This run uses the ASAP7 PDK with modified .lib files. The gates' delay, capacitance and power values were changed, so the results differ from those of the original ASAP7. The other PDK files (.lef, .gds, wire RC) are unchanged.

$ cat src/rtl/riscv_pkg.sv
// rtl/riscv_pkg.sv - shared types for the RISC-V front end
// Next-PC select modes and PC generator states.
`ifndef REG_SIZE
`define REG_SIZE 32
`endif

package riscv_pkg;

  typedef enum logic [1:0] {
    PC_4    = 2'd0,
    PC_BEQ  = 2'd1,
    PC_J    = 2'd2,
    PC_JALR = 2'd3
  } pc_sel_e;

  typedef enum logic [1:0] {
    BOOT    = 2'd0,
    RUN     = 2'd1,
    TRAPPED = 2'd2
  } pcgen_state_e;

endpackage

$ cat src/rtl/pc_target_calc.sv
// rtl/pc_target_calc.sv - combinational next-PC target, sequential PC and misalign detect
// A redirect is any jump or a taken branch; misalign is only flagged for redirects.
module pc_target_calc
  import riscv_pkg::*;
#(
  parameter int XLEN   = 32,
  parameter int IALIGN = 4
) (
  input  logic [XLEN-1:0] i_pc,
  input  pc_sel_e         i_pc_sel,
  input  logic            i_branch_taken,
  input  logic [XLEN-1:0] i_imm32,
  input  logic [XLEN-1:0] i_rs1_val,
  output logic [XLEN-1:0] o_target,
  output logic [XLEN-1:0] o_seq,
  output logic            o_redirect,
  output logic            o_misaligned
);

  logic [XLEN-1:0] w_rel;
  logic [XLEN-1:0] w_jalr_sum;
  logic            w_bad_align;

  assign o_seq      = i_pc + XLEN'(4);
  assign w_rel      = i_pc + i_imm32;
  assign w_jalr_sum = i_rs1_val + i_imm32;

  always_comb begin
    o_target   = o_seq;
    o_redirect = 1'b0;
    case (i_pc_sel)
      PC_BEQ: begin
        if (i_branch_taken) begin
          o_target   = w_rel;
          o_redirect = 1'b1;
        end
      end
      PC_J: begin
        o_target   = w_rel;
        o_redirect = 1'b1;
      end
      PC_JALR: begin
        o_target   = {w_jalr_sum[XLEN-1:1], 1'b0};
        o_redirect = 1'b1;
      end
      default: begin
        o_target   = o_seq;
        o_redirect = 1'b0;
      end
    endcase
  end

  // With 2-byte alignment the cleared JALR bit 0 can never trip this.
  assign w_bad_align  = (IALIGN == 4) ? (|o_target[1:0]) : o_target[0];
  assign o_misaligned = o_redirect & w_bad_align;

endmodule

$ cat src/rtl/pc_gen.sv
// rtl/pc_gen.sv - program counter generator with fetch handshake and redirect buffer
// Holds the PC register, the BOOT/RUN/TRAPPED FSM and a single-entry pending redirect.
module pc_gen
  import riscv_pkg::*;
#(
  parameter int                 XLEN      = `REG_SIZE,
  parameter logic [XLEN-1:0]    RESET_VEC = 'h0000_0000,
  parameter logic [XLEN-1:0]    TRAP_VEC  = 'h0000_0100,
  parameter int                 IALIGN    = 4
) (
  input  logic            clk,
  input  logic            rst,
  input  pc_sel_e         pc_sel,
  input  logic            branch_taken,
  input  logic [XLEN-1:0] imm32,
  input  logic [XLEN-1:0] rs1_val,
  input  logic            stall,
  input  logic            trap,
  input  logic            imem_gnt,
  output logic            imem_req,
  output logic [XLEN-1:0] pc_out,
  output logic [XLEN-1:0] pc_plus4,
  output logic            misalign_exc,
  output logic            redir_pending
);

  pcgen_state_e    r_state, w_state_nxt;
  logic [XLEN-1:0] r_pc, w_pc_nxt;
  logic [XLEN-1:0] r_pend, w_pend_nxt;
  logic            r_pend_vld, w_pend_vld_nxt;
  logic            r_misalign, w_misalign_nxt;

  logic [XLEN-1:0] w_target;
  logic [XLEN-1:0] w_seq;
  logic            w_redirect;
  logic            w_misaligned;
  logic            w_advance;

  pc_target_calc #(
    .XLEN   (XLEN),
    .IALIGN (IALIGN)
  ) u_calc (
    .i_pc           (r_pc),
    .i_pc_sel       (pc_sel),
    .i_branch_taken (branch_taken),
    .i_imm32        (imm32),
    .i_rs1_val      (rs1_val),
    .o_target       (w_target),
    .o_seq          (w_seq),
    .o_redirect     (w_redirect),
    .o_misaligned   (w_misaligned)
  );

  assign w_advance = (r_state == RUN) & imem_gnt & ~stall;

  always_comb begin
    w_state_nxt    = r_state;
    w_pc_nxt       = r_pc;
    w_pend_nxt     = r_pend;
    w_pend_vld_nxt = r_pend_vld;
    w_misalign_nxt = 1'b0;
    case (r_state)
      BOOT, TRAPPED: begin
        if (trap) begin
          w_pc_nxt       = TRAP_VEC;
          w_pend_nxt     = '0;
          w_pend_vld_nxt = 1'b0;
          w_state_nxt    = TRAPPED;
        end else begin
          w_state_nxt = RUN;
        end
      end
      RUN: begin
        if (trap || w_misaligned) begin
          w_pc_nxt       = TRAP_VEC;
          w_pend_nxt     = '0;
          w_pend_vld_nxt = 1'b0;
          w_state_nxt    = TRAPPED;
          w_misalign_nxt = ~trap;
        end else if (w_advance && r_pend_vld) begin
          // The current pc_sel belongs to the flushed instruction.
          w_pc_nxt       = r_pend;
          w_pend_vld_nxt = 1'b0;
        end else if (w_advance) begin
          w_pc_nxt = w_target;
        end else if (w_redirect && !r_pend_vld) begin
          w_pend_nxt     = w_target;
          w_pend_vld_nxt = 1'b1;
        end
      end
      default: w_state_nxt = BOOT;
    endcase
  end

  always_ff @(posedge clk or posedge rst) begin
    if (rst) begin
      r_state    <= BOOT;
      r_pc       <= RESET_VEC;
      r_pend     <= '0;
      r_pend_vld <= 1'b0;
      r_misalign <= 1'b0;
    end else begin
      r_state    <= w_state_nxt;
      r_pc       <= w_pc_nxt;
      r_pend     <= w_pend_nxt;
      r_pend_vld <= w_pend_vld_nxt;
      r_misalign <= w_misalign_nxt;
    end
  end

  assign imem_req      = (r_state == RUN);
  assign pc_out        = r_pc;
  assign pc_plus4      = w_seq;
  assign misalign_exc  = r_misalign;
  assign redir_pending = r_pend_vld;

endmodule
$ cat config.mk
export PLATFORM = asap7
export DESIGN_NAME = pc_gen
export DESIGN_NICKNAME = d
export VERILOG_FILES = /design/src/rtl/riscv_pkg.sv /design/src/rtl/pc_target_calc.sv /design/src/rtl/pc_gen.sv
export SDC_FILE = /design/constraint.sdc
export NUM_CORES = 1
export LEC_CHECK = 0
export BUFFER_PORTS_ARGS = -buffer_cell BUFx3_ASAP7_75t_R
export CAP_MARGIN = 20
export CORE_ASPECT_RATIO = 1.75
export CORE_MARGIN = 2
export CORE_UTILIZATION = 39
export CORNER = WC
export DETAILED_ROUTE_END_ITERATION = 10
export PLACE_DENSITY_LB_ADDON = 0.08
export SLEW_MARGIN = 20
export SYNTH_ARGS = -nofsm -noshare
export SYNTH_HDL_FRONTEND = slang
export SYNTH_SLANG_ARGS = --single-unit
export WC_NLDM_LIB_FILES = /design/modified/asap7sc7p5t_AO_RVT_SS_nldm_211120.lib /design/modified/asap7sc7p5t_INVBUF_RVT_SS_nldm_220122.lib /design/modified/asap7sc7p5t_OA_RVT_SS_nldm_211120.lib /design/modified/asap7sc7p5t_SIMPLE_RVT_SS_nldm_211120.lib /design/modified/asap7sc7p5t_SEQ_RVT_SS_nldm_220123.lib
$ cat constraint.sdc
# times in ps, capacitances in fF
create_clock -name clk -period 1510 [get_ports clk]
set_clock_uncertainty 5 [all_clocks]
set_input_delay 151 -clock clk [delete_from_list [all_inputs] [get_ports clk]]
set_output_delay 151 -clock clk [all_outputs]
set_load 2 [all_outputs]
$ cat asap7_excerpts/config.mk
# Some lines of asap7/config.mk
# A value set with ?= is a default, which the design's own settings replace.
export DONT_USE_CELLS          = *x1p*_ASAP7* *xp*_ASAP7*
export DONT_USE_CELLS          += SDF* ICG*
export MIN_ROUTING_LAYER       ?= M2
export MIN_CLK_ROUTING_LAYER   ?= M4
export MAX_ROUTING_LAYER       ?= M7
$ cat asap7_excerpts/tech.lef
# Some lines of asap7/lef/asap7_tech_1x_201209.lef
LAYER M2
  TYPE ROUTING ;
  DIRECTION HORIZONTAL ;
  WIDTH 0.018 ;
  PITCH 0.045 0.036 ;
END M2
LAYER M3
  TYPE ROUTING ;
  DIRECTION VERTICAL ;
  PITCH 0.036 ;
  WIDTH 0.018 ;
END M3
LAYER M4
  TYPE ROUTING ;
  DIRECTION HORIZONTAL ;
  PITCH 0.048 ;
  WIDTH 0.024 ;
END M4
LAYER M5
  TYPE ROUTING ;
  DIRECTION VERTICAL ;
  PITCH 0.048 ;
  WIDTH 0.024 ;
END M5
LAYER M6
  TYPE ROUTING ;
  DIRECTION HORIZONTAL ;
  PITCH 0.064 ;
  WIDTH 0.032 ;
END M6
LAYER M7
  TYPE ROUTING ;
  DIRECTION VERTICAL ;
  PITCH 0.064 ;
  WIDTH 0.032 ;
  TYPE ROUTING ;
  DIRECTION VERTICAL ;
END M7
# Some lines of asap7/lef/asap7sc7p5t_28_R_1x_220121a.lef
SITE asap7sc7p5t
  CLASS CORE ;
  SIZE 0.054 BY 0.270 ;
END asap7sc7p5t
$ cat asap7_excerpts/setRC.tcl
# Some lines of asap7/setRC.tcl
# kohm/um and fF/um, for estimates until the routed wires are extracted.
set_layer_rc -layer M2 -resistance 4.62311E-02 -capacitance 1.84542E-01
set_layer_rc -layer M3 -resistance 3.63251E-02 -capacitance 1.53955E-01
set_layer_rc -layer M4 -resistance 2.03083E-02 -capacitance 1.89434E-01
set_layer_rc -layer M5 -resistance 1.93005E-02 -capacitance 1.71593E-01
set_layer_rc -layer M6 -resistance 1.18619E-02 -capacitance 1.76146E-01
set_layer_rc -layer M7 -resistance 1.25311E-02 -capacitance 1.47030E-01
set_wire_rc -signal -resistance 3.23151E-02 -capacitance 1.73323E-01
set_wire_rc -clock -resistance 5.13971E-02 -capacitance 1.44549E-01
$ cat asap7_excerpts/modified/cells.lib
/* Modified .lib (not the original ASAP7 values) */
/* Excerpt of the modified library that the flow read. Cells: for some kinds of gate, the type with
   the most total area after synthesis of the first run. It also covers part of the worst setup path
   after synthesis of the first run. Delay tables are given for some arcs of that path, cut to the
   rows and columns near its slews and loads. Where several tables fit an arc's edges, the slowest
   sets its delay; tables that set no delay on this path are left out. Further tables are examples,
   with their first few index points only. All files have the units and conditions of the first.
   Everything else is left out. */
/* /design/modified/asap7sc7p5t_AO_RVT_SS_nldm_211120.lib (modified) */
library (asap7sc7p5t_AO_RVT_SS_nldm_211120) {
  delay_model : table_lookup;
  capacitive_load_unit (1,ff);
  leakage_power_unit : "1pW";
  time_unit : "1ps";
  voltage_unit : "1V";
  input_threshold_pct_fall : 50;
  input_threshold_pct_rise : 50;
  nom_voltage : 0.63;
  output_threshold_pct_fall : 50;
  output_threshold_pct_rise : 50;
  slew_lower_threshold_pct_fall : 10;
  slew_lower_threshold_pct_rise : 10;
  slew_upper_threshold_pct_fall : 90;
  slew_upper_threshold_pct_rise : 90;
  lu_table_template (delay_template_7x7_x1) {
    variable_1 : input_net_transition;
    variable_2 : total_output_net_capacitance;
  }
  cell (AO21x1_ASAP7_75t_R) {
    area : 0.08748;
    leakage_power () {
      value : 4020.84;
    }
    pin (Y) {
      direction : output;
      function : "(A1 * A2) + (B)";
    }
    pin (A1) {
      direction : input;
      capacitance : 0.493926;
      rise_capacitance : 0.493926;
      fall_capacitance : 0.486778;
    }
    pin (A2) {
      direction : input;
      capacitance : 0.507122;
      rise_capacitance : 0.506893;
      fall_capacitance : 0.507122;
    }
    pin (B) {
      direction : input;
      capacitance : 0.507975;
      rise_capacitance : 0.504327;
      fall_capacitance : 0.507975;
    }
  }
  cell (AO222x2_ASAP7_75t_R) {
    area : 0.17496;
    pin (Y) {
      direction : output;
      function : "(A1 * A2) + (B1 * B2) + (C1 * C2)";
      timing () {
        related_pin : "C2";
        timing_sense : positive_unate;
        timing_type : combinational;
        when : "(A1 * !A2 * B1 * !B2 * C1)";
        cell_fall (delay_template_7x7_x1) {
          index_1 ("10, 20");
          index_2 ("1.44, 2.88, 5.76");
          values ( \
            "64.9992, 72.1458, 83.2385", \
            "67.4922, 74.6304, 85.75" \
          );
        }
      }
    }
    pin (A1) {
      direction : input;
      capacitance : 0.485638;
      rise_capacitance : 0.48187;
      fall_capacitance : 0.485638;
    }
    pin (A2) {
      direction : input;
      capacitance : 0.457;
      rise_capacitance : 0.457;
      fall_capacitance : 0.456;
    }
    pin (B1) {
      direction : input;
      capacitance : 0.482689;
      rise_capacitance : 0.478435;
      fall_capacitance : 0.482689;
    }
    pin (B2) {
      direction : input;
      capacitance : 0.441832;
      rise_capacitance : 0.441832;
      fall_capacitance : 0.440126;
    }
    pin (C1) {
      direction : input;
      capacitance : 0.525549;
      rise_capacitance : 0.525549;
      fall_capacitance : 0.524599;
    }
    pin (C2) {
      direction : input;
      capacitance : 0.483915;
      rise_capacitance : 0.483915;
      fall_capacitance : 0.478668;
    }
  }
}
/* /design/modified/asap7sc7p5t_INVBUF_RVT_SS_nldm_220122.lib (modified) */
library (asap7sc7p5t_INVBUF_RVT_SS_nldm_211120) {
  lu_table_template (delay_template_7x7_x1) {
    variable_1 : input_net_transition;
    variable_2 : total_output_net_capacitance;
  }
  cell (BUFx2_ASAP7_75t_R) {
    area : 0.0729;
    leakage_power () {
      value : 3243.75;
    }
    pin (Y) {
      direction : output;
      function : "A";
      timing () {
        related_pin : "A";
        timing_sense : positive_unate;
        timing_type : combinational;
        cell_fall (delay_template_7x7_x1) {
          index_1 ("5, 10, 20");
          index_2 ("1.44, 2.88");
          values ( \
            "18.8293, 21.9894", \
            "19.9527, 23.1026", \
            "22.4117, 25.5728" \
          );
        }
      }
    }
    pin (A) {
      direction : input;
      capacitance : 0.400135;
      rise_capacitance : 0.400135;
      fall_capacitance : 0.400036;
    }
  }
  cell (INVx1_ASAP7_75t_R) {
    area : 0.04374;
    leakage_power () {
      value : 1605.25;
    }
    pin (Y) {
      direction : output;
      function : "!A";
      timing () {
        related_pin : "A";
        timing_sense : negative_unate;
        timing_type : combinational;
        cell_rise (delay_template_7x7_x1) {
          index_1 ("5, 10, 20");
          index_2 ("1.44, 2.88");
          values ( \
            "17.6942, 28.8932", \
            "19.8744, 31.0862", \
            "24.2348, 35.4719" \
          );
        }
      }
    }
    pin (A) {
      direction : input;
      capacitance : 0.491951;
      rise_capacitance : 0.491951;
      fall_capacitance : 0.491395;
    }
  }
}
/* /design/modified/asap7sc7p5t_OA_RVT_SS_nldm_211120.lib (modified) */
library (asap7sc7p5t_OA_RVT_SS_nldm_211120) {
  lu_table_template (delay_template_7x7_x1) {
    variable_1 : input_net_transition;
    variable_2 : total_output_net_capacitance;
  }
  cell (OA211x2_ASAP7_75t_R) {
    area : 0.11664;
    pin (Y) {
      direction : output;
      function : "(A1 * B * C) + (A2 * B * C)";
      timing () {
        related_pin : "A2";
        timing_sense : positive_unate;
        timing_type : combinational;
        cell_fall (delay_template_7x7_x1) {
          index_1 ("10, 20, 40");
          index_2 ("1.44, 2.88");
          values ( \
            "39.0051, 43.7753", \
            "40.9132, 45.6721", \
            "45.4348, 50.1933" \
          );
        }
      }
    }
    pin (A1) {
      direction : input;
      capacitance : 0.475144;
      rise_capacitance : 0.472557;
      fall_capacitance : 0.475144;
    }
    pin (A2) {
      direction : input;
      capacitance : 0.505473;
      rise_capacitance : 0.505473;
      fall_capacitance : 0.505001;
    }
    pin (B) {
      direction : input;
      capacitance : 0.383189;
      rise_capacitance : 0.383189;
      fall_capacitance : 0.377932;
    }
    pin (C) {
      direction : input;
      capacitance : 0.393914;
      rise_capacitance : 0.393914;
      fall_capacitance : 0.386682;
    }
  }
  cell (OAI22x1_ASAP7_75t_R) {
    area : 0.1458;
    leakage_power () {
      value : 3300.51;
    }
    pin (Y) {
      direction : output;
      function : "(!A1 * !A2) + (!B1 * !B2)";
    }
    pin (A1) {
      direction : input;
      capacitance : 1.03569;
      rise_capacitance : 1.02742;
      fall_capacitance : 1.03569;
    }
    pin (A2) {
      direction : input;
      capacitance : 1.18103;
      rise_capacitance : 1.18103;
      fall_capacitance : 1.17892;
    }
    pin (B1) {
      direction : input;
      capacitance : 0.945183;
      rise_capacitance : 0.945183;
      fall_capacitance : 0.942549;
    }
    pin (B2) {
      direction : input;
      capacitance : 1.09039;
      rise_capacitance : 1.09039;
      fall_capacitance : 1.0788;
    }
  }
}
/* /design/modified/asap7sc7p5t_SIMPLE_RVT_SS_nldm_211120.lib (modified) */
library (asap7sc7p5t_SIMPLE_RVT_SS_nldm_211120) {
  lu_table_template (delay_template_7x7_x1) {
    variable_1 : input_net_transition;
    variable_2 : total_output_net_capacitance;
  }
  power_lut_template (power_template_7x7_x1) {
    variable_1 : input_transition_time;
    variable_2 : total_output_net_capacitance;
  }
  cell (AND2x2_ASAP7_75t_R) {
    area : 0.08748;
    leakage_power () {
      value : 3545.78;
    }
    pin (Y) {
      direction : output;
      function : "(A * B)";
      timing () {
        related_pin : "A";
        timing_sense : positive_unate;
        timing_type : combinational;
        cell_rise (delay_template_7x7_x1) {
          index_1 ("5, 10, 20");
          index_2 ("1.44, 2.88, 5.76");
          values ( \
            "28.8982, 34.6926, 44.8984", \
            "30.3545, 36.146, 46.3589", \
            "33.0297, 38.8032, 49.0129" \
          );
        }
      }
      internal_power () {
        related_pin : "B";
        rise_power (power_template_7x7_x1) {
          index_1 ("5, 10, 20");
          index_2 ("1.44, 2.88");
          values ( \
            "0.181891, 0.189816", \
            "0.179667, 0.187067", \
            "0.175015, 0.181869" \
          );
        }
      }
    }
    pin (A) {
      direction : input;
      capacitance : 0.357997;
      rise_capacitance : 0.357997;
      fall_capacitance : 0.349723;
    }
    pin (B) {
      direction : input;
      capacitance : 0.39231;
      rise_capacitance : 0.39191;
      fall_capacitance : 0.39231;
    }
  }
  cell (MAJx2_ASAP7_75t_R) {
    area : 0.13122;
    leakage_power () {
      value : 6619;
    }
    pin (Y) {
      direction : output;
      function : "(A * B) + (A * C) + (B * C)";
      timing () {
        related_pin : "C";
        timing_sense : positive_unate;
        timing_type : combinational;
        when : "(!A * B)";
        cell_fall (delay_template_7x7_x1) {
          index_1 ("10, 20, 40, 80");
          index_2 ("1.44, 2.88, 5.76");
          values ( \
            "49.84, 56.2232, 66.6045", \
            "53.3277, 59.694, 70.0946", \
            "59.5673, 65.9222, 76.2895", \
            "69.8584, 76.4272, 86.969" \
          );
        }
      }
    }
    pin (A) {
      direction : input;
      capacitance : 0.46138;
      rise_capacitance : 0.461143;
      fall_capacitance : 0.46138;
    }
    pin (B) {
      direction : input;
      capacitance : 0.868371;
      rise_capacitance : 0.861399;
      fall_capacitance : 0.868371;
    }
    pin (C) {
      direction : input;
      capacitance : 0.732575;
      rise_capacitance : 0.732575;
      fall_capacitance : 0.731159;
    }
  }
  cell (NAND2x1_ASAP7_75t_R) {
    area : 0.08748;
    leakage_power () {
      value : 2274.38;
    }
    pin (Y) {
      direction : output;
      function : "(!A) + (!B)";
      timing () {
        related_pin : "A";
        timing_sense : negative_unate;
        timing_type : combinational;
        cell_rise (delay_template_7x7_x1) {
          index_1 ("5, 10");
          index_2 ("0.72, 1.44, 2.88");
          values ( \
            "12.2279, 16.1052, 23.6965", \
            "13.5711, 17.4817, 25.1044" \
          );
        }
      }
    }
    pin (A) {
      direction : input;
      capacitance : 0.712172;
      rise_capacitance : 0.712172;
      fall_capacitance : 0.687163;
    }
    pin (B) {
      direction : input;
      capacitance : 0.711822;
      rise_capacitance : 0.711751;
      fall_capacitance : 0.711822;
    }
  }
  cell (NOR2x1_ASAP7_75t_R) {
    area : 0.08748;
    leakage_power () {
      value : 2934.99;
    }
    pin (Y) {
      direction : output;
      function : "(!A * !B)";
      timing () {
        related_pin : "A";
        timing_sense : negative_unate;
        timing_type : combinational;
        cell_rise (delay_template_7x7_x1) {
          index_1 ("5, 10, 20");
          index_2 ("0.72, 1.44");
          values ( \
            "15.7575, 21.0121", \
            "17.6018, 22.8954", \
            "20.7945, 26.1276" \
          );
        }
      }
    }
    pin (A) {
      direction : input;
      capacitance : 0.742762;
      rise_capacitance : 0.721343;
      fall_capacitance : 0.742762;
    }
    pin (B) {
      direction : input;
      capacitance : 0.754967;
      rise_capacitance : 0.754967;
      fall_capacitance : 0.753605;
    }
  }
  cell (OR2x2_ASAP7_75t_R) {
    area : 0.08748;
    leakage_power () {
      value : 2287.33;
    }
    pin (Y) {
      direction : output;
      function : "(A) + (B)";
      timing () {
        related_pin : "A";
        timing_sense : positive_unate;
        timing_type : combinational;
        cell_rise (delay_template_7x7_x1) {
          index_1 ("5, 10");
          index_2 ("1.44, 2.88");
          values ( \
            "19.3484, 23.2841", \
            "20.7451, 24.6771" \
          );
        }
      }
    }
    pin (A) {
      direction : input;
      capacitance : 0.373697;
      rise_capacitance : 0.367068;
      fall_capacitance : 0.373697;
    }
    pin (B) {
      direction : input;
      capacitance : 0.384589;
      rise_capacitance : 0.384589;
      fall_capacitance : 0.383794;
    }
  }
  cell (TIEHIx1_ASAP7_75t_R) {
    area : 0.04374;
    leakage_power () {
      value : 1.8282;
    }
    pin (H) {
      direction : output;
      function : "1";
    }
  }
  cell (XNOR2x2_ASAP7_75t_R) {
    area : 0.16038;
    leakage_power () {
      value : 8003.1;
    }
    pin (Y) {
      direction : output;
      function : "(A * B) + (!A * !B)";
      timing () {
        related_pin : "B";
        timing_sense : negative_unate;
        timing_type : combinational;
        when : "!A";
        cell_fall (delay_template_7x7_x1) {
          index_1 ("20, 40");
          index_2 ("1.44, 2.88");
          values ( \
            "67.1418, 73.8594", \
            "73.6385, 80.3671" \
          );
        }
      }
      internal_power () {
        related_pin : "B";
        when : "!A";
        rise_power (power_template_7x7_x1) {
          index_1 ("5, 10");
          index_2 ("1.44, 2.88");
          values ( \
            "0.337792, 0.342612", \
            "0.334701, 0.339419" \
          );
        }
      }
    }
    pin (A) {
      direction : input;
      capacitance : 0.694687;
      rise_capacitance : 0.69406;
      fall_capacitance : 0.694687;
    }
    pin (B) {
      direction : input;
      capacitance : 0.661269;
      rise_capacitance : 0.661269;
      fall_capacitance : 0.595709;
    }
  }
}
/* /design/modified/asap7sc7p5t_SEQ_RVT_SS_nldm_220123.lib (modified) */
library (asap7sc7p5t_SEQ_RVT_SS_nldm_220123) {
  lu_table_template (delay_template_7x7) {
    variable_1 : input_net_transition;
    variable_2 : total_output_net_capacitance;
  }
  power_lut_template (passive_power_template_7x1) {
    variable_1 : input_transition_time;
  }
  cell (DFFASRHQNx1_ASAP7_75t_R) {
    area : 0.37908;
    leakage_power () {
      value : 10011;
    }
    pin (QN) {
      direction : output;
      function : "IQN";
      timing () {
        related_pin : "CLK";
        timing_sense : non_unate;
        timing_type : rising_edge;
        cell_rise (delay_template_7x7) {
          index_1 ("5, 10, 20");
          index_2 ("0.72, 1.44");
          values ( \
            "73.9029, 81.8711", \
            "75.708, 83.6906", \
            "79.352, 87.3422" \
          );
        }
      }
    }
    pin (CLK) {
      direction : input;
      capacitance : 0.342846;
      rise_capacitance : 0.342846;
      fall_capacitance : 0.342383;
      internal_power () {
        when : "(!D * !RESETN * !SETN * !QN)";
        rise_power (passive_power_template_7x1) {
          index_1 ("5, 10, 20");
          values ( \
            "0.26109, 0.259156, 0.256093" \
          );
        }
      }
    }
    pin (D) {
      direction : input;
      capacitance : 0.416971;
      rise_capacitance : 0.416971;
      fall_capacitance : 0.412137;
    }
    pin (RESETN) {
      direction : input;
      capacitance : 0.55618;
      rise_capacitance : 0.55618;
      fall_capacitance : 0.553842;
    }
    pin (SETN) {
      direction : input;
      capacitance : 0.810864;
      rise_capacitance : 0.810864;
      fall_capacitance : 0.810461;
    }
    ff (IQN,IQNN) {
      clear : "!SETN";
      clocked_on : "CLK";
      next_state : "!D";
      preset : "!RESETN";
    }
  }
}
(results with the modified .lib)
* Yosys cells after proc, flatten, opt, wreduce, memory -nomap -nowiden *
Cells that the tools add are included.

storage, ports and cells
  flip-flop bits (word level) = 68
  output and inout port bits = 67
  logic and storage cells = 64

cells by class
  add/subtract/negate cells = 3
  equal/unequal tests = 13
  multiplexer cells = 26
  bitwise gates (word level) = 5
  reductions and logical operators = 12

operators with widths
  operator                                       number
  two-way mux 32 bit                             10
  case mux 32 bit (2 select lines)               2
  case mux 32 bit (3 select lines)               1
  adder 32 bit                                   2
  adder 32 x 3 -> 32 bit, second input constant  1
  two-way mux 1 bit                              8
  != test 4 x 1 -> 1 bit, second input constant  2
  == test 2 bit, second input constant           3
  OR reduction 2 bit                             3
  AND reduction 5 bit                            1
  == test 2 x 1 -> 1 bit, second input constant  2
  two-way mux 2 bit                              2
  != test 4 x 2 -> 1 bit, second input constant  1
  case mux 1 bit (2 select lines)                2
  case mux 2 bit (2 select lines)                1
  AND reduction 4 bit                            1
  bitwise AND 1 bit                              3
  != test 3 x 1 -> 1 bit, second input constant  1
  != test 3 x 2 -> 1 bit, second input constant  1
  != test 3 bit, second input constant           1
  AND reduction 3 bit                            1
  logical AND 1 bit                              2
  logical NOT 2 bit                              1
  != test 2 x 1 -> 1 bit, second input constant  1
  other kinds (5)                                6

* Depth between registers and ports, before layout *
Gate-level depths: netlist of the first run.

  depth after elaboration = 9
  depth in mapped cells = 13
  gate-level depth less buffers = 12

* Modules after synthesis *
A second synthesis of the first run with hierarchy kept.

second synthesis, totals
  cells, all modules = 1105
  area total of the unflattened synthesis = 135.536 um2

by module, submodules not included
  module          instances  cells an instance  area each (um2)
  pc_target_calc  1          720                82.523
  pc_gen          1          385                53.013

* Worst setup path after synthesis of the first run *
Ideal clock, no wire load.

  path type = input -> register
  from = input rs1_val[1]
  to = register r_pend[28]
  data arrival time = 716.5 ps
  required time = 1495.1 ps
  path slack = 778.6 ps
  cell stages on the path = 13
  buffers on the path = 1
  path through = INVx1 -> FAx1 -> MAJx2 -> MAJx2 -> AO21x1 -> AO21x1 -> AO21x1 -> OA211x2 -> AOI211x1 -> XNOR2x2 -> AO222x2 -> AO32x1 -> BUFx2

on the way
  cells in the longest elaborated chain, start to end = 7

RTL lines
  what                                                                                      line                                RTL
  start: declaration                                                                        pc_gen.sv:16                        input logic [XLEN-1:0] rs1_val,
  adder 32 bit (*)                                                                          pc_target_calc.sv:26                assign w_jalr_sum = i_rs1_val + i_imm32;
  case mux 32 bit (3 select lines) (*)                                                      pc_target_calc.sv:31                case (i_pc_sel)
  OR reduction 2 bit / two-way mux 32 bit (equally long branches)                           pc_target_calc.sv:54, pc_gen.sv:86
  bitwise AND 1 bit / two-way mux 32 bit (equally long branches)                            pc_target_calc.sv:55, pc_gen.sv:84
  logical OR 1 bit / two-way mux 32 bit (equally long branches)                             pc_gen.sv:74, pc_gen.sv:80
  != test 3 x 1 -> 1 bit (no line) (tied with other cells)                                  --
  AND reduction 5 bit (no line) / case mux 32 bit (2 select lines) (equally long branches)  --
  end signal: assignment                                                                    pc_gen.sv:105                       r_pend <= w_pend_nxt;
  end: declaration                                                                          pc_gen.sv:29                        logic [XLEN-1:0] r_pend, w_pend_nxt;

Every way passes the cells marked *; elsewhere a longest branch is shown, timed or not. The select of a mux whose other input is x is not followed.
A chain may end at the register's enable or synchronous reset.

* Final worst setup path of the first run *
  from = input pc_sel[0]
  to = register r_pend[24]

on the way
  cells in the longest elaborated chain, start to end = 7

RTL lines
  what                                                                                      line                                RTL
  start: declaration                                                                        pc_gen.sv:13                        input pc_sel_e pc_sel,
  == test 2 bit / == test 2 x 1 -> 1 bit (equally long branches)                            pc_target_calc.sv:31
  case mux 32 bit (3 select lines) / OR reduction 2 bit (equally long branches)             --
  OR reduction 2 bit (tied with other cells)                                                pc_target_calc.sv:54                assign w_bad_align = (IALIGN == 4) ? (|o_target[1:0]) : o_target[0];
  bitwise AND 1 bit / two-way mux 32 bit (equally long branches)                            pc_target_calc.sv:55, pc_gen.sv:84
  logical OR 1 bit / two-way mux 32 bit (equally long branches)                             pc_gen.sv:74, pc_gen.sv:80
  != test 3 x 1 -> 1 bit (no line) (tied with other cells)                                  --
  AND reduction 5 bit (no line) / case mux 32 bit (2 select lines) (equally long branches)  --

Several ways; a longest one is shown, not always the timed one. The select of a mux whose other input is x is not followed.

* Cells and area after synthesis of the first run, for the excerpt's cell types *
instances and area
  cell                           number  area of all instances (um2)
  DFFASRHQNx1                    68      25.777
  XNOR2x2                        83      13.312
  AND2x2                         128     11.197
  AO21x1                         96      8.398
  BUFx2                          84      6.124
  MAJx2                          41      5.380
  OAI22x1                        33      4.811
  OR2x2                          35      3.062
  OA211x2                        25      2.916
  INVx1                          61      2.668
  NAND2x1                        26      2.274
  NOR2x1                         18      1.575
  AO222x2                        3       0.525
  TIEHIx1                        1       0.044
  types not in the excerpt (29)  364     46.233
  all cells                      1066    134.296

* Slew, load and delay along the worst setup path after synthesis of the first run *
Ideal clock, no wire load.

start of the path
  path type = input -> register
  arrival at the input port = 151.0 ps

arc by arc
  cell      pins      edge in and out  input transition (ps)  fanout  load (fF)  arc delay (ps)
  INVx1     A -> Y    fall -> rise     0.0                    1       1.53       16.2
  FAx1      B -> CON  rise -> fall     30.5                   2       1.33       42.5
  MAJx2     C -> Y    fall -> fall     53.4                   1       0.73       59.9
  MAJx2     C -> Y    fall -> fall     18.3                   2       1.14       51.4
  AO21x1    A1 -> Y   fall -> fall     20.6                   5       2.82       47.7
  AO21x1    A1 -> Y   fall -> fall     36.1                   3       1.57       45.5
  AO21x1    A1 -> Y   fall -> fall     24.3                   3       1.70       42.5
  OA211x2   A2 -> Y   fall -> fall     25.4                   1       0.79       40.0
  AOI211x1  B -> Y    fall -> rise     16.5                   1       0.66       22.1
  XNOR2x2   B -> Y    rise -> fall     31.2                   2       0.99       68.7
  AO222x2   C2 -> Y   fall -> fall     20.0                   1       0.41       62.4
  AO32x1    A3 -> Y   fall -> fall     20.4                   1       0.40       47.6
  BUFx2     A -> Y    fall -> fall     16.0                   1       0.41       19.2

end of the path
  data arrival time = 716.5 ps
  required time = 1495.1 ps
  path slack = 778.6 ps

(results with the modified .lib)
==> results.toml, run 1 <==
[timing]
slew_violations = 0
layout_min_cycle_time_ps = 887
post-route-period-util_pct = 58.7
clock.fmax_mhz = 1130
setup-violations-final = 0
maxSlewHeadroom_pct = 28.7
tightest_slew_ps = 228
finalSetupTns_ps = 0
hold_viol = 0
rsz0062_at_grt = "false"

[drt]
drc = 0
ant_nets = 0
postRouteWirelength_mm = 4.08
vias_per_cell = 7.83
num_vias = 10822
wl_per_cell_um = 2.95
drt_first_pass_iters = 4
drt-initial-drc-count = 219

[global_routing]
gr-total-overflow = 0
grt_max_degree = 69
grtUsageTotal_pct = 9.15
grt_pass1_vias = 9657
grt_first_pass_wirelength_mm = 5.88

[clock_network]
cts_tree = "done"
numCtsBuffers = 9
clockBufferDepth = 2
postCtsSetupBuffers = 0
clkTransAtPathRegs_ps = 13
cts_max_level = 3
clockRootBuffer = "BUFx8"
cts_resized = 0
insertion_delay_ps = 48
hold_buffers = 0
cts_sinks = 68

[finish]
nets = 1271
area_delta_synth_final_pct = 12.3
drive_above_1_share_pct = 48.6
fin_util_pct = 44.6
num_antenna_cells = 0

[synth]
synth_compound_area_share_pct = 32.9
post_synth.cell_area_avg_um2 = 0.126
synth_top_area_cell = "DFFASRHQNx1"
synthFlopType = "DFFASRHQNx1"
synth_cells = 1066
synth_xor_xnor_area_share_pct = 16.7
seq_area_frac_synth_pct = 19.2
synth_warnings = 1
synth_comb_area_leader = "compound AO/OA/AOI/OAI gates"
synth-adder-area-share_pct = 4.16
yosysUniqueCellTypes = 43
synthTopCellsByArea = "DFFASRHQNx1 (19%), XNOR2x2 (9.9%), AND2x2 (8.3%), XOR2x2 (6.6%), AO21x1 (6.3%)"
ys_seq_elements = 68
synth_common_cells = "AND2x2 (128), AO21x1 (96), BUFx2 (84), XNOR2x2 (83), DFFASRHQNx1 (68)"
syn-cell-area_um2 = 134
synthArstFlopShare_pct = 100
yosysMostFrequentCell = "AND2x2"
synth_top_area_share_pct = 19.2
synth-simple-area-share_pct = 19.8

[floorplan]
core_area_um2 = 339
fp-row-count = 90
pin_count = 139
die_h_um = 28.5
die_w_um = 18.0
die_area_um2 = 515
initial_core_util_pct = 39.7

[power_and_ir_drop]
irDropWorstVdd_mv = 0.615
leakage_nw = 3610
finalPower_mw = 0.158
power.density_nw_per_um2 = 1050

[setup_path]
arrival_ps = 919
critPathCaptureType = "flip-flop"
cp_max_fo = 32
critPathLaunchType = "primary input"
setup.worst_path.class = "primary input to flip-flop"
worstPathRequired_ps = 1542

[place]
dp_hpwl_mm = 3.39
port_buffers = 138
place_congestion = 0.594

[run]
drv_cap = 0

[run_status]
status = "complete, no violations"

[hold_path]
hp-class = "flip-flop to flip-flop"
-- sequential cells by signal, indices dropped and copies added, names as in the netlist --
name,cells
redir_pending,1
pc_out,32
r_state,2
misalign_exc,1
r_pend,32
-- cells in the final DEF, fill, tap and decap left out, types with 8 or more instances in the layout --
cell	netlist	final
BUFx3	4	143
AND2x2	128	128
AO21x1	96	96
XNOR2x2	83	83
DFFASRHQNx1	68	68
TIEHIx1	1	68
INVx1	61	59
XOR2x2	55	55
MAJx2	41	41
AO221x1	37	37
AND3x1	36	36
OR2x2	35	35
OAI21x1	33	33
OAI22x1	33	33
OA21x2	32	32
AO32x1	30	29
NAND2x1	26	26
OA211x2	25	25
AOI21x1	25	25
OR3x1	22	22
NOR2x1	18	18
AND4x1	13	13
AO22x1	12	12
BUFx8	0	10
OR4x1	9	9
AOI211x1	8	8
AOI22x1	8	8
-- path summary, 6_finish.rpt --
check,from,to,slack (ps),cells after the start
min in group asynchronous,rst,pc_out[1]$_DFFE_PP0P_,142,3
worst min-delay path,pc_out[0]$_DFFE_PP0P_,pc_out[0]$_DFFE_PP0P_,71,1
worst max register to register,pc_out[7]$_DFFE_PP0P_,r_pend[22]$_DFFE_PP0P_,816,10
worst max-delay path,pc_sel[0],r_pend[24]$_DFFE_PP0P_,623,9
max in group asynchronous,rst,pc_out[25]$_DFFE_PP0P_,1300,3
worst min register to register,pc_out[0]$_DFFE_PP0P_,pc_out[0]$_DFFE_PP0P_,71,1
-- where the power goes --
group | leakage, nW | internal [mW] | switching, mW
Sequential | 313 | 0.0319 | 0.00168
Clock | 76.2 | 0.0305 | 0.0136
Combinational | 3220 | 0.0389 | 0.0377
Total | 3610 | 0.101 | 0.0530
-- area by class of cell --
class                      count  area, um2
inverter                      67       3.08
sequential                    68       25.8
tap                          180       5.25
clock inverter                 3      0.204
timing repair buffer         143       12.5
clock buffer                  13       2.16
fill                        1922        188
tie                           68       2.97
multi-input combinational    841       98.9
-- per-layer routing --
| layer | wire length (um) | up-vias | GRT usage, % |
|---|---|---|---|
| M7 | 0 | - | 0 |
| M6 | 0 | 0 | 0 |
| M5 | 103 | 0 | 1.52 |
| M4 | 309 | 62 | 2.58 |
| M3 | 2310 | 549 | 21.9 |
| M2 | 1350 | 6196 | 17.7 |
| M1 | - | 4015 | - |
-- per-stage QoR --
stage          worst slack, ps  cell area, um2  cells  hold WS (ps)
5_1_grt                    589             151   1383          73.4
3_5_place_dp               567             148   1367          69.9
2_1_floorplan              779             137   1133          66.9
3_3_place_gp               580             148   1367          70.0
4_1_cts                    619             151   1383          71.4
6_report                   623             151   1383          70.8
-- logic make-up (layout without fill, tap and decap cells) --
logic type / after synthesis / count (layout)
buffers and inverters: 156 / 226
AND/OR/NAND/NOR: 295 / 295
other: 1 / 68
adder cells (fa/ha/maj): 42 / 42
flip-flops: 68 / 68
AO/OA/AOI/OAI: 364 / 364
XOR/XNOR: 140 / 140
-- worst max-delay path: stages --
cell and delay [ps]:
BUFx3 25, AO21x1 82, AND2x2 146, AO32x1 86, OR3x1 25, AND4x1 106
OR2x2 103, INVx1 110, AO32x1 75
No activity file was read; power rests on OpenSTA's default activity.
==> inputs of run 2 (changes only) <==
==> constraint.sdc (replaced) <==
# times in ps, capacitances in fF
create_clock -name clk -period 850 [get_ports clk]
set_clock_uncertainty 5 [all_clocks]
set_input_delay 85 -clock clk [delete_from_list [all_inputs] [get_ports clk]]
set_output_delay 85 -clock clk [all_outputs]
set_load 2 [all_outputs]
(results with the modified .lib)
==> run 2 against run 1 <==
  * Sequential share of layout area hardly changed
  * Combinational power is 75% higher
  * Worst hold slack worse by 8.7 ps
  * Non-clock buffer count is 5 higher
  * Cell count is 0.22% higher
  * Global-route usage is 0.068 points higher
  * First-iteration DRC count is 6.4% higher
  * Register-to-register slack worse by 650 ps
  * Power is 70% higher
  * Routed wire length is 0.91% higher
==> results.toml, run 2 (synthesis results as in run 1) <==
[setup_path]
critPathLaunchType = "flip-flop"
critPathCaptureType = "primary output"
arrival_ps = 594
path_common_cell = "OR4x1"
worstPathRequired_ps = 760
setup.worst_path.class = "flip-flop to primary output"
cp_slowest_stage_delay_ps = 137
crit_slowest_cell = "DFFASRHQNx1"
cp_cell_sequence = "OR5x1 -> OR4x1 -> OR3x1 -> OR4x1 -> OR3x1 -> OR4x1 -> XNOR2x1 -> BUFx3"
cp_max_fo = 9

[clock_network]
insertion_delay_ps = 47
postCtsSetupBuffers = 0
hold_buffers = 0
clockBufferDepth = 2
cts_max_level = 3
cts_resized = 0
clkTransAtPathRegs_ps = 13
cts_sinks = 68
numCtsBuffers = 9
cts_tree = "done"
clockRootBuffer = "BUFx8"

[finish]
final_common_cell = "BUFx3"
num_antenna_cells = 0
area_delta_synth_final_pct = 12.4
multi_input_area_um2 = 98.9
nFillCells = 1883
nets = 1276
fin_cells = 1386
most-common-layout-cells = "BUFx3 (148), AND2x2 (128), AO21x1 (96)"
seqCellArea_um2 = 25.8
drive_above_1_share_pct = 48.8

[run_status]
status = "complete, no violations"

[floorplan]
die_area_um2 = 515
core_area_um2 = 339
die_w_um = 18.0
fp-row-count = 90
die_h_um = 28.5
initial_core_util_pct = 39.7
pin_count = 139

[power_and_ir_drop]
leakage_nw = 3610
power.density_nw_per_um2 = 1780
irDropWorstVdd_mv = 1.18

[timing]
finalSetupTns_ps = 0
tightest_slew_ps = 213
layout_min_cycle_time_ps = 684
hold_viol = 0
post-route-period-util_pct = 80.5
setup-violations-final = 0
maxSlewHeadroom_pct = 33.3
slew_violations = 0
clock.fmax_mhz = 1460
rsz0062_at_grt = "false"

[drt]
drt-m2-wl_mm = 1.37
dr_wl_m3_mm = 2.33
ant_nets = 0
drt_first_pass_iters = 4
drt-initial-drc-count = 233
wl_per_cell_um = 2.97
routed.top_layer = "M5"
drc = 0
vias_per_cell = 7.83
wl_m4_um = 332
num_vias = 10859
postRouteWirelength_mm = 4.12

[place]
port_buffers = 138
place_congestion = 0.600
dp_hpwl_mm = 3.37
dp.cells = 1372

[global_routing]
grt_first_pass_wirelength_mm = 5.97
grt_max_degree = 69
gr-total-overflow = 0
grt_pass1_vias = 9658
grtUsageTotal_pct = 9.22

[run]
drv_cap = 0

[hold_path]
hp-class = "primary input to flip-flop"
run 2: cell type report:
| class | count | area share [%] |
|---|---|---|
| tap | 180 | 3.48 |
| sequential | 68 | 17.1 |
| inverter | 67 | 2.04 |
| tie | 68 | 1.97 |
| multi-input combinational | 841 | 65.5 |
| timing repair buffer | 148 | 8.58 |
| clock buffer | 11 | 1.21 |
| clock inverter | 3 | 0.116 |
run 2: routing by layer:
layer  track usage (%)  up-vias
M5               0.957        0
M4                2.78       65
M7                   0        -
M6                   0        0
M2                17.9     6222
M1                   -     4024
M3                22.2      548
run 2: final timing paths:
| kind | from | to | slack (ps) | depth (start not counted) |
|---|---|---|---|---|
| max | pc_out[2]$_DFFE_PP0P_ | pc_plus4[31] | 166 | 8 |
| min | trap | misalign_exc$_DFF_PP0_ | 62 | 3 |
| max reg2reg | pc_out[7]$_DFFE_PP0P_ | r_pend[22]$_DFFE_PP0P_ | 169 | 10 |
| min reg2reg | r_pend[4]$_DFFE_PP0P_ | r_pend[4]$_DFFE_PP0P_ | 70 | 1 |
| max in group asynchronous | rst | pc_out[28]$_DFFE_PP0P_ | 705 | 3 |
| min in group asynchronous | rst | pc_out[0]$_DFFE_PP0P_ | 78 | 3 |
run 2: worst max-delay path, delay by kind of cell (launching register included):
family / cells / cell delay (ps)
flops: 1 / 137
simple gates: 6 / 341
xor+xnor: 1 / 41
buf+inv: 1 / 24
run 2: power breakdown:
group / switching [mW] / leakage (nW) / internal [mW]
Sequential: 0.00284 / 313 / 0.0566
Clock: 0.0226 / 63.2 / 0.0460
Combinational: 0.0674 / 3240 / 0.0698
Total: 0.0928 / 3610 / 0.172
run 2: through the flow:
step                utilization (%)  hold WS [ps]  area [um2]  worst slack [ps]  power (mW)
global placement               44.0          69.1         149               131       0.202
floorplan                         -          66.9         137               185       0.173
finish                         44.6          62.2         151               166       0.269
CTS                            44.6          62.1         151               169       0.270
global route                   44.6          63.3         151               151       0.278
detailed placement             44.0          70.3         149               123       0.202
==> inputs of run 3 (changes only) <==
==> constraint.sdc (replaced) <==
# times in ps, capacitances in fF
create_clock -name clk -period 640 [get_ports clk]
set_clock_uncertainty 5 [all_clocks]
set_input_delay 64 -clock clk [delete_from_list [all_inputs] [get_ports clk]]
set_output_delay 64 -clock clk [all_outputs]
set_load 2 [all_outputs]
(results with the modified .lib)
==> run 3 against run 2 <==
  * First-iteration DRC count decreased by 4.7%
  * Via count increased by 1.9%
  * Power increased by 38%
  * Cell count increased by 4.3%
  * Setup slack got worse by 150 ps
  * Register-to-register slack got worse by 140 ps
  * Clock power increased by 43%
  * Critical endpoint unchanged
==> results.toml, run 3 (synthesis results as in run 1) <==
[clock_network]
cts_tree = "done"
postCtsSetupBuffers = 0
numCtsBuffers = 9
hold_buffers = 0
cts_max_level = 3
insertion_delay_ps = 48
cts_sinks = 68
cts_resized = 0
clkTransAtPathRegs_ps = 15
clockRootBuffer = "BUFx8"
clockBufferDepth = 2

[global_routing]
grt_max_degree = 69
grt_pass1_vias = 10084
grt_first_pass_wirelength_mm = 6.18
gr-total-overflow = 0
grtUsageTotal_pct = 9.69

[setup_path]
cpLargestDelayFamily = "simple AND/OR/NAND/NOR gates"
critPathLaunchType = "flip-flop"
critPathCaptureType = "primary output"
cp_max_fo = 8
setup.worst_path.class = "flip-flop to primary output"
worstPathRequired_ps = 571
arrival_ps = 554
cp_slowest_stage_delay_ps = 113
cp_cell_sequence = "OR5x1 -> OR4x1 -> OR3x1 -> OR4x1 -> OR3x1 -> OR4x1 -> XNOR2x1 -> BUFx3"
crit_buf_inv = 1
path_common_cell = "OR4x1"
crit_slowest_cell = "DFFASRHQNx1"

[drt]
drt_first_pass_iters = 4
postRouteWirelength_mm = 4.29
drt-initial-drc-count = 222
wl_per_cell_um = 2.96
vias_per_cell = 7.65
ant_nets = 0
num_vias = 11067
drc = 0

[finish]
most-common-layout-cells = "BUFx3 (206), AND2x2 (128), AO21x1 (96)"
area_delta_synth_final_pct = 16.3
nFillCells = 1877
drive_above_1_share_pct = 51.2
seqCellArea_um2 = 25.8
num_antenna_cells = 0
multi_input_area_um2 = 98.9
nets = 1334
final_common_cell = "BUFx3"
fin_cells = 1446
fin_util_pct = 46.1

[place]
place_congestion = 0.615
dpl_worst_slack_ps = -13.5
dp.cells = 1430
dp_hpwl_mm = 3.56
port_buffers = 138

[power_and_ir_drop]
leakage_nw = 3860
irDropWorstVdd_mv = 1.19
power.density_nw_per_um2 = 2380
finalPower_mw = 0.372

[timing]
setup_slack_ps = 17.4
fin_hold_ws_ps = 39.9
setup-violations-final = 0
post-route-period-util_pct = 97.3
slew_violations = 0
layout_min_cycle_time_ps = 623
clock.fmax_mhz = 1610
maxSlewHeadroom_pct = 30.8
rsz0062_at_grt = "false"
hold_viol = 0
tightest_slew_ps = 221

[floorplan]
pin_count = 139
core_area_um2 = 339
die_area_um2 = 515
die_h_um = 28.5
fp-row-count = 90
die_w_um = 18.0
initial_core_util_pct = 39.7

[run_status]
status = "complete, no violations"

[hold_path]
hp-class = "primary input to flip-flop"

[run]
drv_cap = 0
-- run 3: cell types whose count changed in the layout (fill, tap and decap cells not counted) --
cell,before,now
INVx4,0,1
BUFx2,1,0
BUFx3,148,206
INVx3,2,4
BUFx8,10,9
BUFx12f,0,1
-- run 3: cell type report --
cell class              count  share of cell area, %
well taps                 180                   3.36
inverters                  67                   1.97
clock inverters             6                  0.261
tie cells                  68                   1.90
clock buffers              10                   1.18
repair buffers            206                   11.5
multi-input cells         841                   63.3
flip-flops and latches     68                   16.5
-- run 3: path summary, 6_finish.rpt --
check / from / endpoint / slack (ps) / cells past startpoint
worst max-delay path: pc_out[5]$_DFFE_PP0P_ / pc_plus4[31] / 17 / 8
worst min-delay path: trap / misalign_exc$_DFF_PP0_ / 40 / 3
worst max register to register: pc_out[5]$_DFFE_PP0P_ / r_pend[30]$_DFFE_PP0P_ / 26 / 10
worst min register to register: r_pend[16]$_DFFE_PP0P_ / r_pend[16]$_DFFE_PP0P_ / 70 / 1
max in group asynchronous: rst / pc_out[22]$_DFFE_PP0P_ / 522 / 3
min in group asynchronous: rst / r_pend[3]$_DFFE_PP0P_ / 60 / 3
-- run 3: routing by layer --
metal  track usage [%]  vias to the layer above  share of wire (%)  wire length, um
M2                18.2                     6320                 33             1390
M6                   0                        0                  0                0
M5                1.65                        0                2.4              104
M1                   -                     4143                  -                -
M3                23.7                      535                 57             2460
M7                   0                        -                  0                0
M4                2.57                       69                7.7              329
-- run 3: report_power, final --
| part | internal [mW] | leakage (nW) | total (mW) | switching (mW) |
|---|---|---|---|---|
| clock network | 0.0643 | 73.7 | 0.0983 | 0.0339 |
| logic | 0.0999 | 3480 | 0.196 | 0.0923 |
| registers | 0.0751 | 313 | 0.0782 | 0.00272 |
-- run 3: per-stage QoR --
stage | setup TNS, ps | area, um2
floorplan | 0 | 137
global placement | -9.88 | 154
detailed placement | -13.5 | 154
CTS | 0 | 156
global route | 0 | 156
finish | 0 | 156
-- run 3: tightest hold or removal path: cells and delay by family --
kind | cells | cell delay (ps)
buffers and inverters | 2 | 27
and+or+nand+nor | 1 | 22
